### config.mk
export PLATFORM = ihp-sg13g2
export DESIGN_NAME = arm7tdmi_write_buffer
export DESIGN_NICKNAME = d
export VERILOG_FILES = /design/src/rtl/arm7tdmi_pkg.sv /design/src/rtl/arm7tdmi_wb_fifo.sv /design/src/rtl/arm7tdmi_write_buffer.sv
export SDC_FILE = /design/constraint.sdc
export NUM_CORES = 1
export LEC_CHECK = 0
export BUFFER_PORTS_ARGS = -buffer_cell sg13g2_buf_1
export CAP_MARGIN = 20
export CORE_MARGIN = 18
export CORE_UTILIZATION = 45
export CTS_BUF_LIST = sg13g2_buf_4 sg13g2_buf_8
export DETAILED_ROUTE_END_ITERATION = 16
export PLACE_DENSITY = 0.68
export SETUP_SLACK_MARGIN = 0.3
export SLEW_MARGIN = 30
export SYNTH_ARGS = -nofsm -noshare
export SYNTH_HDL_FRONTEND = slang
export SYNTH_HIERARCHICAL = 1
export SYNTH_SLANG_ARGS = --single-unit
### constraint.sdc
create_clock -name clk -period 2 [get_ports clk]
set_clock_uncertainty 0.2 [all_clocks]
set_input_delay 0.4 -clock clk [delete_from_list [all_inputs] [get_ports clk]]
set_output_delay 0.4 -clock clk [all_outputs]
set_load 0.02 [all_outputs]
### src/rtl/arm7tdmi_pkg.sv
// rtl/arm7tdmi_pkg.sv - shared types for the ARM7TDMI posted-write buffer
package arm7tdmi_pkg;

  localparam int PADDR_MAX = 32;

  localparam logic [1:0] SIZE_BYTE = 2'b00;
  localparam logic [1:0] SIZE_HALF = 2'b01;
  localparam logic [1:0] SIZE_WORD = 2'b10;

  typedef struct packed {
    logic [PADDR_MAX-1:0] paddr;
    logic [1:0]           size;
    logic [31:0]          wdata;
  } wb_entry_t;

  typedef enum logic [1:0] {
    IDLE,
    WAIT_DRAIN,
    DIRECT,
    RESP
  } wb_state_t;

endpackage

### src/rtl/arm7tdmi_wb_fifo.sv
// rtl/arm7tdmi_wb_fifo.sv - synchronous FIFO of posted write entries
module arm7tdmi_wb_fifo
  import arm7tdmi_pkg::*;
#(
  parameter int DEPTH = 4,
  localparam int PW = $clog2(DEPTH),
  localparam int CW = PW + 1
) (
  input  logic          clk,
  input  logic          rst_n,
  input  logic          push,
  input  wb_entry_t     push_data,
  input  logic          pop,
  output wb_entry_t     head,
  output logic [CW-1:0] count,
  output logic          full,
  output logic          empty
);

  wb_entry_t     mem [DEPTH];
  logic [PW-1:0] wr_ptr;
  logic [PW-1:0] rd_ptr;
  logic          do_push;
  logic          do_pop;

  assign do_push = push && !full;
  assign do_pop  = pop && !empty;

  // Pointers are exactly log2(DEPTH) wide, so they wrap modulo DEPTH by themselves.
  always_ff @(posedge clk or negedge rst_n) begin
    if (!rst_n) begin
      wr_ptr <= '0;
      rd_ptr <= '0;
      count  <= '0;
    end else begin
      if (do_push) wr_ptr <= wr_ptr + PW'(1);
      if (do_pop)  rd_ptr <= rd_ptr + PW'(1);
      if (do_push && !do_pop)      count <= count + CW'(1);
      else if (do_pop && !do_push) count <= count - CW'(1);
    end
  end

  always_ff @(posedge clk) begin
    if (do_push) mem[wr_ptr] <= push_data;
  end

  assign head  = mem[rd_ptr];
  assign full  = (count == CW'(DEPTH));
  assign empty = (count == '0);

endmodule

### src/rtl/arm7tdmi_write_buffer.sv
// rtl/arm7tdmi_write_buffer.sv - posted-write buffer between MMU physical port and memory
module arm7tdmi_write_buffer
  import arm7tdmi_pkg::*;
#(
  parameter int DEPTH = 4,
  parameter int ADDR_WIDTH = 32,
  localparam int CW = $clog2(DEPTH) + 1
) (
  input  logic                  clk,
  input  logic                  rst_n,
  input  logic [ADDR_WIDTH-1:0] up_paddr,
  input  logic                  up_req,
  input  logic                  up_write,
  input  logic [1:0]            up_size,
  input  logic [31:0]           up_wdata,
  input  logic                  up_bufferable,
  output logic [31:0]           up_rdata,
  output logic                  up_ready,
  output logic                  up_abort,
  output logic [ADDR_WIDTH-1:0] dn_paddr,
  output logic                  dn_req,
  output logic                  dn_write,
  output logic [1:0]            dn_size,
  output logic [31:0]           dn_wdata,
  input  logic [31:0]           dn_rdata,
  input  logic                  dn_ready,
  input  logic                  dn_abort,
  output logic                  wb_empty,
  output logic [CW-1:0]         wb_count,
  output logic                  wb_error,
  input  logic                  wb_error_clr
);

  wb_state_t state;
  wb_entry_t hold;
  wb_entry_t head;
  wb_entry_t up_entry;
  logic      hold_write;
  logic      resp_abort;
  logic      fifo_empty;
  logic      fifo_full;
  logic      direct;
  logic      drain;
  logic      pop;
  logic      push;
  logic      accept_ok;

  assign up_entry  = '{paddr: PADDR_MAX'(up_paddr), size: up_size, wdata: up_wdata};
  assign direct    = (state == DIRECT);
  assign drain     = !fifo_empty && !direct;
  assign pop       = drain && dn_ready;
  // Blocking acceptance while a response pulse is out keeps a held request from being taken twice.
  assign accept_ok = (state == IDLE) && up_req && !up_ready && !up_abort;
  assign push      = accept_ok && up_write && up_bufferable && !fifo_full;

  arm7tdmi_wb_fifo #(.DEPTH(DEPTH)) u_fifo (
    .clk       (clk),
    .rst_n     (rst_n),
    .push      (push),
    .push_data (up_entry),
    .pop       (pop),
    .head      (head),
    .count     (wb_count),
    .full      (fifo_full),
    .empty     (fifo_empty)
  );

  assign wb_empty = fifo_empty;

  // Memory side is a mux of registered state only; nothing from up_* reaches it directly.
  always_comb begin
    dn_req   = 1'b0;
    dn_write = 1'b0;
    dn_paddr = '0;
    dn_size  = '0;
    dn_wdata = '0;
    if (direct) begin
      dn_req   = 1'b1;
      dn_write = hold_write;
      dn_paddr = ADDR_WIDTH'(hold.paddr);
      dn_size  = hold.size;
      dn_wdata = hold.wdata;
    end else if (drain) begin
      dn_req   = 1'b1;
      dn_write = 1'b1;
      dn_paddr = ADDR_WIDTH'(head.paddr);
      dn_size  = head.size;
      dn_wdata = head.wdata;
    end
  end

  always_ff @(posedge clk or negedge rst_n) begin
    if (!rst_n) begin
      state      <= IDLE;
      hold       <= '0;
      hold_write <= 1'b0;
      resp_abort <= 1'b0;
      up_ready   <= 1'b0;
      up_abort   <= 1'b0;
      up_rdata   <= '0;
      wb_error   <= 1'b0;
    end else begin
      up_ready <= 1'b0;
      up_abort <= 1'b0;
      if (pop && dn_abort)   wb_error <= 1'b1;
      else if (wb_error_clr) wb_error <= 1'b0;
      case (state)
        IDLE: begin
          if (push) begin
            up_ready <= 1'b1;
          end else if (accept_ok && !(up_write && up_bufferable)) begin
            hold       <= up_entry;
            hold_write <= up_write;
            state      <= fifo_empty ? DIRECT : WAIT_DRAIN;
          end
        end
        WAIT_DRAIN: begin
          if (fifo_empty) state <= DIRECT;
        end
        DIRECT: begin
          if (dn_ready) begin
            resp_abort <= dn_abort;
            if (!hold_write && !dn_abort) up_rdata <= dn_rdata;
            state <= RESP;
          end
        end
        RESP: begin
          up_ready <= !resp_abort;
          up_abort <= resp_abort;
          state    <= IDLE;
        end
        default: state <= IDLE;
      endcase
    end
  end

endmodule

==> results.json, run 1 <==
{
  "start_util_pct": 45.4,
  "wirelength_metal2_mm": 30.4,
  "dp_slack_ps": -7.01,
  "cp.arrival_ps": 1900,
  "final_nets": 1944,
  "drtIter0Drc": 348,
  "path_class": "flip-flop to flip-flop",
  "leakage_uw": 2.11,
  "worstReg2RegStart": "u_fifo/count[0]$_DFFE_PN0P_",
  "utilization_pct": 58.4,
  "drv_fanout": 0,
  "slowest_stage": "dfrbpq_2",
  "final_cell_mix": "dfrbpq_1, mux2_1, tiehi, buf_1, buf_2",
  "ioPinCount": 213,
  "synth.area.top_cells": "dfrbpq_1, mux2_1, mux4_1",
  "first_global_vias": 11755,
  "grt_max_degree": 9,
  "slew_violations": 0,
  "worstSetupStartpointType": "flip-flop",
  "irDropWorstVdd_mv": 8.94,
  "syn_area_um2": 31000,
  "endpoint_kind": "flip-flop",
  "die_y_um": 299,
  "synth_cell_types": 32,
  "area_delta_synth_final_pct": 28.6,
  "cp_max_fo": 3,
  "rows": 69,
  "cts.clk_slew.worst_paths_ps": 30,
  "fmax_mhz": 521,
  "synth-seq-area-share_pct": 59.3,
  "die_w_um": 299,
  "finalCriticalPeriod_ps": 1920,
  "wirelength_mm": 58.1,
  "taps": 0,
  "antenna_found_initial": 0,
  "yosysWarnings": 4,
  "dieArea_um2": 89200,
  "grtUsageTotal_pct": 8.26,
  "grt_pass1_wl_mm": 86.4,
  "rsz0062_at_grt": "yes",
  "port_buffers": 212,
  "cts_buffers": 56,
  "wl_metal4_um": 296,
  "gr-total-overflow": 0,
  "post_drt_via_cell_ratio": 5.72,
  "cap_violations": 0,
  "power_uw": 24200,
  "core_um2": 68400,
  "crit_family": "buffers and inverters",
  "antenna_left": 0,
  "cpMostUsedCell": "buf_2",
  "synth_top_area_share_pct": 59.3,
  "syn_inst": 1163,
  "synth_seq_cells": 376,
  "firstDrtPassIters": 4,
  "synth_area_per_cell_um2": 26.7,
  "place_hpwl_mm": 43.0,
  "required_ps": 1980,
  "cts_buffer_depth": 3,
  "p_per_area_nw_per_um2": 606,
  "path_cells": "buf_2 > nor2_2 > and2_2 > or2_1 > buf_1 > buf_1 > buf_2 > buf_2 > buf_2 > buf_2 > buf_2 > buf_1 > buf_2 > buf_2 > buf_2 > buf_2 > buf_2 > buf_2 > o21ai_1",
  "vias": 10505,
  "synth_flop_cell": "dfrbpq_1",
  "synth_top_area_cell": "dfrbpq_1",
  "layout_commonest_cell": "dfrbpq_1",
  "avgRoutedWirePerCell_um": 31.6,
  "worstHoldPathType": "primary input to flip-flop",
  "final_area_um2": 39900,
  "wl_metal3_mm": 27.3,
  "place_area_um2": 35300,
  "worst_slack_ps": 80.0,
  "htree_levels": 3,
  "route.detailed.drc": 0,
  "drive_gt1_share_pct": 17.5,
  "cts_sinks": 376,
  "path_buf_inv": 15,
  "hp-start": "dn_rdata[3]",
  "hold_path_end": "up_rdata[3]$_DFFE_PN0P_",
  "place_congestion": 0.485,
  "finalSetupViolCount": 0,
  "whs_path_depth": 2,
  "max_slew_margin_pct": 87.3,
  "fin_hold_ws_ps": 85.1,
  "r2r_cells": 19,
  "status": "finished clean",
  "antenna_cells": 0,
  "report.final.hold_viol_count": 0,
  "cts_hold_buffers": 0,
  "worstMarginPinSlew_ps": 319,
  "critPathMaxStageDelay_ps": 200,
  "clockRootBuffer": "buf_8",
  "fin_crit_sh_pct": 96.0,
  "reg2reg_to": "up_ready$_DFF_PN0_",
  "clock_latency_ps": 310,
  "tritoncts": "built",
  "rrSetupSlack_ps": 80
}
how the worst max path moves through the flow:
stage | start | endpoint | slack, ps | cells past startpoint
floorplan | u_fifo/count[0]$_DFFE_PN0P_ | u_fifo/mem[1][25]$_DFFE_PP_ | 270 | 14
global placement | up_bufferable | u_fifo/mem[1][9]$_DFFE_PP_ | -5 | 11
detailed placement | up_bufferable | u_fifo/mem[0][36]$_DFFE_PP_ | -7 | 9
CTS | u_fifo/rd_ptr[0]$_DFFE_PN0P_ | dn_wdata[19] | 60 | 6
global route | u_fifo/rd_ptr[0]$_DFFE_PN0P_ | dn_wdata[17] | -10 | 6
finish | u_fifo/count[0]$_DFFE_PN0P_ | up_ready$_DFF_PN0_ | 80 | 19
Yosys cell counts (5+ instances only):
master,number
buf_2,23
mux2_1,361
dfrbpq_1,376
inv_1,5
o21ai_1,70
buf_1,31
buf_8,23
mux4_1,66
a21oi_1,6
nand2b_1,72
nand2_1,74
nor2_1,5
buf_4,11
logic make-up (layout without fill, tap and decap cells):
group	Yosys count	after routing	synth area share [%]
multiplexers	430	430	29.4
AND/OR/NAND/NOR	180	180	5.00
XOR/XNOR	4	4	0.187
AO/OA/AOI/OAI	79	79	2.33
flip-flops	376	376	59.3
other	1	264	0.0234
buffers and inverters	93	504	3.75
per-stage QoR:
step                setup TNS [ps]  cells
floorplan                        0   1426
global placement             -24.1   1712
detailed placement           -9.31   1712
CTS                              0   1809
global route                 -23.0   1837
finish                           0   1837
final cells by class:
type / instances / area, um2
inverters: 5 / 29.0
clock buffers: 57 / 1340
fillers: 3307 / 28400
flip-flops and latches: 376 / 18400
tie cells: 264 / 1920
repair buffers: 442 / 6680
multi-input cells: 693 / 11500
timing repair:
item,CTS,global route
setup buffers,40,28
resized for setup,212,117
pin swaps,11,14
setup endpoints to repair,328,330
flip-flops by register name (all words and copies together) (netlist names):
register / flops
u_fifo/mem: 264
hold: 66
up_rdata: 32
u_fifo/count: 3
state: 2
u_fifo/rd_ptr: 2
u_fifo/wr_ptr: 2
hold_write: 1
resp_abort: 1
up_abort: 1
up_ready: 1
wb_error: 1
layer usage:
metal	part of all wire [%]	track usage, %	vias up
Metal1	-	-	5667
Metal2	52	19.1	4771
Metal3	47	14.4	67
Metal4	0.51	0	0
Metal5	0	0	-
report_power, final:
part | total, uW | switching, uW | internal, uW
registers | 14300 | 814 | 13500
clock network | 3910 | 1810 | 2100
logic | 6040 | 2550 | 3490
total | 24200 | 5170 | 19000
(Power assumes the default switching activity.)
==> run 2: changes to the inputs <==
--- a/config.mk
+++ b/config.mk
@@ -11,7 +11,7 @@
 export CORE_UTILIZATION = 45
 export CTS_BUF_LIST = sg13g2_buf_4 sg13g2_buf_8
 export DETAILED_ROUTE_END_ITERATION = 16
-export PLACE_DENSITY = 0.68
+export PLACE_DENSITY_LB_ADDON = 0.3
 export SETUP_SLACK_MARGIN = 0.3
 export SLEW_MARGIN = 30
 export SYNTH_ARGS = -nofsm -noshare
==> run 2 against run 1 <==
Effect of this change:
- routed wire length is 2.0% lower
- count of clock-buffer cells in the layout did not move
- fmax increased by 0.48%
- critical path type is now flip-flop to output pin
- critical endpoint is now dn_wdata[9]
- largest power group unchanged
==> results.json, run 2 (synthesized netlist as in run 1, its figures left out) <==
{
  "status": "finished clean",
  "slowest_stage": "dfrbpq_2",
  "hp-start": "dn_rdata[7]",
  "wirelength_metal2_mm": 29.7,
  "ioPinCount": 213,
  "htree_levels": 3,
  "ff_latch_area_um2": 18400,
  "drtIter0Drc": 448,
  "fillers": 3340,
  "die_w_um": 299,
  "layout_commonest_cell": "dfrbpq_1",
  "post_drt_via_cell_ratio": 5.78,
  "core_um2": 68400,
  "cts.clk_slew.worst_paths_ps": 30,
  "vias": 10511,
  "slew_violations": 0,
  "largest_reg_flops": 264,
  "r2r_cells": 13,
  "dieArea_um2": 89200,
  "path_buf_inv": 3,
  "wirelength_mm": 56.9,
  "path_depth": 6,
  "antenna_found_initial": 0,
  "wl_metal4_um": 748,
  "worstMarginPinSlew_ps": 346,
  "die_y_um": 299,
  "dp_slack_ps": -9.56,
  "cp.arrival_ps": 1310,
  "max_slew_margin_pct": 86.2,
  "cts_buffer_depth": 3,
  "irDropWorstVdd_mv": 13.6,
  "start_util_pct": 45.4,
  "antenna_left": 0,
  "worstSetupStartpointType": "flip-flop",
  "leakage_uw": 2.14,
  "report.final.hold_viol_count": 0,
  "fin_crit_sh_pct": 95.5,
  "whs_path_depth": 2,
  "p_per_area_nw_per_um2": 606,
  "reg.largest.list": "u_fifo/mem x264, hold x66, up_rdata x32",
  "fin_hold_ws_ps": 88.4,
  "rsz0062_at_grt": "yes",
  "worstReg2RegStart": "state[1]$_DFFE_PN0P_",
  "cts_hold_buffers": 0,
  "cts_sinks": 376,
  "grt_pass1_wl_mm": 85.5,
  "clock_latency_ps": 310,
  "avgRoutedWirePerCell_um": 31.3,
  "clockRootBuffer": "buf_8",
  "rows": 69,
  "gr-total-overflow": 0,
  "utilization_pct": 57.4,
  "finalNonFillerCells": 1818,
  "critPathMaxStageDelay_ps": 210,
  "crit_family": "buffers and inverters",
  "finalCriticalPeriod_ps": 1910,
  "endpoint_kind": "output pin",
  "path_class": "flip-flop to output pin",
  "antenna_cells": 0,
  "grt_max_degree": 9,
  "grtUsageTotal_pct": 8.20,
  "worstHoldPathType": "primary input to flip-flop",
  "cap_violations": 0,
  "wl_metal3_mm": 26.4,
  "place_inst": 1730,
  "highest_layer": "Metal4",
  "final_nets": 1925,
  "route.detailed.drc": 0,
  "drive_gt1_share_pct": 16.4,
  "path_cells": "buf_8 > buf_16 > mux4_1 > nand2b_1 > o21ai_1 > buf_2",
  "worst_slack_ps": 89.1,
  "firstDrtPassIters": 4,
  "fmax_mhz": 523,
  "final_cell_mix": "dfrbpq_1, mux2_1, tiehi, buf_1, buf_8",
  "place_congestion": 0.487,
  "required_ps": 1400,
  "rrSetupSlack_ps": 260,
  "place_hpwl_mm": 42.8,
  "first_global_vias": 11722,
  "top_register": "u_fifo/mem",
  "reg2reg_to": "u_fifo/mem[0][62]$_DFFE_PP_",
  "port_buffers": 212,
  "tritoncts": "built",
  "cp_max_fo": 7,
  "drv_fanout": 0,
  "cts_buffers": 56,
  "finalSetupViolCount": 0,
  "area_delta_synth_final_pct": 26.4,
  "taps": 0,
  "hold_path_end": "up_rdata[7]$_DFFE_PN0P_",
  "multi_input_area_um2": 11500
}
==> run 2: cell types whose count changed in the layout (fill, tap and decap cells not counted), sizes merged <==
cell  change
buf      -19
==> run 2: where the power goes <==
part	internal (uW)	total [uW]	switching, uW
Combinational	3130	5610	2480
Clock	2100	3940	1840
Sequential	13500	14300	801
==> run 2: area by class of cell <==
cell class,count,share of cell area [%]
multi-input combinational,693,29.3
inverter,5,0.0740
clock buffer,57,3.43
sequential,376,47.0
timing repair buffer,423,15.4
tie,264,4.88
==> run 2: worst max path at each step <==
stage                            startpoint                           to  slack, ps
2_1_floorplan   u_fifo/count[0]$_DFFE_PN0P_  u_fifo/mem[1][25]$_DFFE_PP_        270
3_3_place_gp                  up_bufferable  u_fifo/mem[3][17]$_DFFE_PP_        -30
3_5_place_dp                  up_bufferable   u_fifo/mem[1][1]$_DFFE_PP_        -10
4_1_cts        u_fifo/rd_ptr[0]$_DFFE_PN0P_                 dn_paddr[24]         20
5_1_grt        u_fifo/rd_ptr[0]$_DFFE_PN0P_                  dn_wdata[0]        -40
6_report       u_fifo/rd_ptr[0]$_DFFE_PN0P_                  dn_wdata[9]         90
==> run 2: timing repair <==
action                     CTS  global route
setup endpoints to repair  330           351
resized for setup          164            98
setup buffers               19            12
pin swaps                   12            17
==> run 2: metrics by stage <==
| step | power (uW) | instance area, um2 | TNS (ps) |
|---|---|---|---|
| finish | 23800 | 39300 | 0 |
| global route | 24800 | 39300 | -422 |
| CTS | 23700 | 38000 | 0 |
| detailed placement | 19400 | 35600 | -37.7 |
| global placement | 19200 | 35600 | -580 |
| floorplan | 17600 | 33300 | 0 |
==> run 2: per-layer routing <==
layer / track usage [%] / vias up
Metal5: 0 / -
Metal4: 0.00959 / 0
Metal3: 14.0 / 81
Metal2: 19.3 / 4814
Metal1: - / 5616
==> run 3: changes to the inputs <==
--- a/config.mk
+++ b/config.mk
@@ -5,12 +5,12 @@
 export SDC_FILE = /design/constraint.sdc
 export NUM_CORES = 1
 export LEC_CHECK = 0
-export BUFFER_PORTS_ARGS = -buffer_cell sg13g2_buf_1
 export CAP_MARGIN = 20
 export CORE_MARGIN = 18
 export CORE_UTILIZATION = 45
 export CTS_BUF_LIST = sg13g2_buf_4 sg13g2_buf_8
 export DETAILED_ROUTE_END_ITERATION = 16
+export DONT_BUFFER_PORTS = 1
 export PLACE_DENSITY_LB_ADDON = 0.3
 export SETUP_SLACK_MARGIN = 0.3
 export SLEW_MARGIN = 30
==> run 3 against run 2 <==
Effect of this change:
- critical path depth did not move
- routed wire length rose by 5.4%
- design area rose by 4.5%
- non-clock buffer count fell by 17
- critical endpoint is now dn_wdata[17]
- die area did not move
- count of clock-buffer cells in the layout did not move
- global-route usage rose by 0.20 points
==> results.json, run 3 (synthesized netlist as in run 1, its figures left out) <==
{
  "status": "finished clean",
  "crit_family": "buffers and inverters",
  "max_slew_margin_pct": 87.7,
  "leakage_uw": 2.11,
  "gr-total-overflow": 0,
  "layout_commonest_cell": "dfrbpq_1",
  "grt_pass1_wl_mm": 87.0,
  "finalNonFillerCells": 1801,
  "final_cell_mix": "dfrbpq_1, mux2_1, tiehi, dlygate4sd3_1, buf_8",
  "cts_sinks": 376,
  "irDropWorstVdd_mv": 10.0,
  "area_delta_synth_final_pct": 32.1,
  "core_um2": 68400,
  "final_nets": 1908,
  "antenna_found_initial": 0,
  "required_ps": 1400,
  "report.final.hold_viol_count": 0,
  "slew_violations": 0,
  "largest_reg_flops": 264,
  "ff_latch_area_um2": 18400,
  "finalSetupViolCount": 0,
  "drv_fanout": 0,
  "cpMostUsedCell": "buf_8",
  "htree_levels": 3,
  "taps": 0,
  "endpoint_kind": "output pin",
  "drtIter0Drc": 434,
  "fmax_mhz": 521,
  "wirelength_mm": 59.9,
  "worst_slack_ps": 80.6,
  "path_buf_inv": 3,
  "tritoncts": "built",
  "clock_latency_ps": 310,
  "place_hpwl_mm": 40.0,
  "cts_buffers": 56,
  "cts.clk_slew.worst_paths_ps": 40,
  "fillers": 3089,
  "cp_max_fo": 8,
  "die_y_um": 299,
  "cts_buffer_depth": 3,
  "path_cells": "buf_8 > buf_8 > mux4_1 > nand2b_1 > o21ai_1 > buf_2",
  "clockRootBuffer": "buf_8",
  "place_congestion": 0.484,
  "grt_max_degree": 113,
  "grtUsageTotal_pct": 8.40,
  "top_register": "u_fifo/mem",
  "finalCriticalPeriod_ps": 1920,
  "multi_input_area_um2": 11500,
  "vias": 10474,
  "worstHoldPathType": "primary input to async pin",
  "worstSetupStartpointType": "flip-flop",
  "cap_violations": 0,
  "start_util_pct": 45.4,
  "critPathMaxStageDelay_ps": 220,
  "dieArea_um2": 89200,
  "dp_slack_ps": -27.9,
  "firstDrtPassIters": 4,
  "path_class": "flip-flop to output pin",
  "ioPinCount": 213,
  "worstMarginPinSlew_ps": 310,
  "antenna_cells": 0,
  "first_global_vias": 11395,
  "post_drt_via_cell_ratio": 5.82,
  "route.detailed.drc": 0,
  "avgRoutedWirePerCell_um": 33.3,
  "cp.arrival_ps": 1320,
  "p_per_area_nw_per_um2": 585,
  "slowest_stage": "dfrbpq_2",
  "place_inst": 1544,
  "die_w_um": 299,
  "rows": 69,
  "reg.largest.list": "u_fifo/mem x264, hold x66, up_rdata x32",
  "drive_gt1_share_pct": 16.5,
  "antenna_left": 0,
  "fin_crit_sh_pct": 96.0,
  "port_buffers": 0,
  "rsz0062_at_grt": "yes"
}
run 3: final timing paths:
check / start / slack, ps / end / cells past startpoint
hold / removal: rst_n / 10 / hold[10]$_DFFE_PN0P_ / 0
setup / recovery: u_fifo/rd_ptr[0]$_DFFE_PN0P_ / 80 / dn_wdata[17] / 6
max in group asynchronous: rst_n / 1140 / hold[9]$_DFFE_PN0P_ / 1
setup reg to reg: u_fifo/count[0]$_DFFE_PN0P_ / 220 / u_fifo/mem[1][6]$_DFFE_PP_ / 12
min in group clk: dn_ready / 70 / state[0]$_DFFE_PN0P_ / 2
hold reg to reg: resp_abort$_DFFE_PN0P_ / 100 / up_abort$_DFF_PN0_ / 1
run 3: metal layers:
metal | GRT usage [%] | vias up | routed length [um]
Metal3 | 14.0 | 73 | 26900
Metal1 | - | 5576 | -
Metal4 | 0.101 | 0 | 567
Metal2 | 20.1 | 4825 | 32500
Metal5 | 0 | - | 0
run 3: worst register-to-register path, stage by stage (launching register included):
cell and delay, ps:
dfrbpq_2 200, buf_2 80, nor2_2 30, and2_2 110, or2_1 130, nor2_2 120
nand2_2 70, a21oi_2 90, nor2b_2 180, buf_2 110, buf_8 90, buf_16 80
mux2_1 160
run 3: cell type report:
class / count / area share [%]
Timing Repair Buffer: 406 / 18.9
Multi-Input combinational cell: 693 / 28.1
Inverter: 5 / 0.0708
Tie cell: 264 / 4.67
Sequential cell: 376 / 44.9
Clock buffer: 57 / 3.28
run 3: what timing repair did:
| item | 4_1_cts | 5_1_grt |
|---|---|---|
| hold endpoints to repair | 310 | 37 |
| setup buffers | 23 | 39 |
| gates resized for setup | 104 | 182 |
| endpoints found under the setup margin | 336 | 374 |
| pin swaps | 18 | 29 |
| hold buffers | 116 | 22 |
run 3: metrics by stage:
step / area (um2) / hold WS [ps] / total power (uW) / setup TNS, ps / util [%]
5_1_grt: 41000 / 2.98 / 24900 / -556 / 60.0
6_report: 41000 / 9.99 / 24000 / 0 / 60.0
3_3_place_gp: 34000 / 98.1 / 18900 / 0 / 49.7
4_1_cts: 38000 / 0.0648 / 23400 / 0 / 55.7
3_5_place_dp: 34000 / 94.2 / 19100 / -337 / 49.7
2_1_floorplan: 33300 / 77.3 / 17600 / 0 / -
run 3: where the power goes:
| part | total, uW | switching, uW | internal (uW) |
|---|---|---|---|
| registers | 14500 | 1050 | 13500 |
| logic | 5510 | 2230 | 3280 |
| clock network | 3960 | 1860 | 2100 |
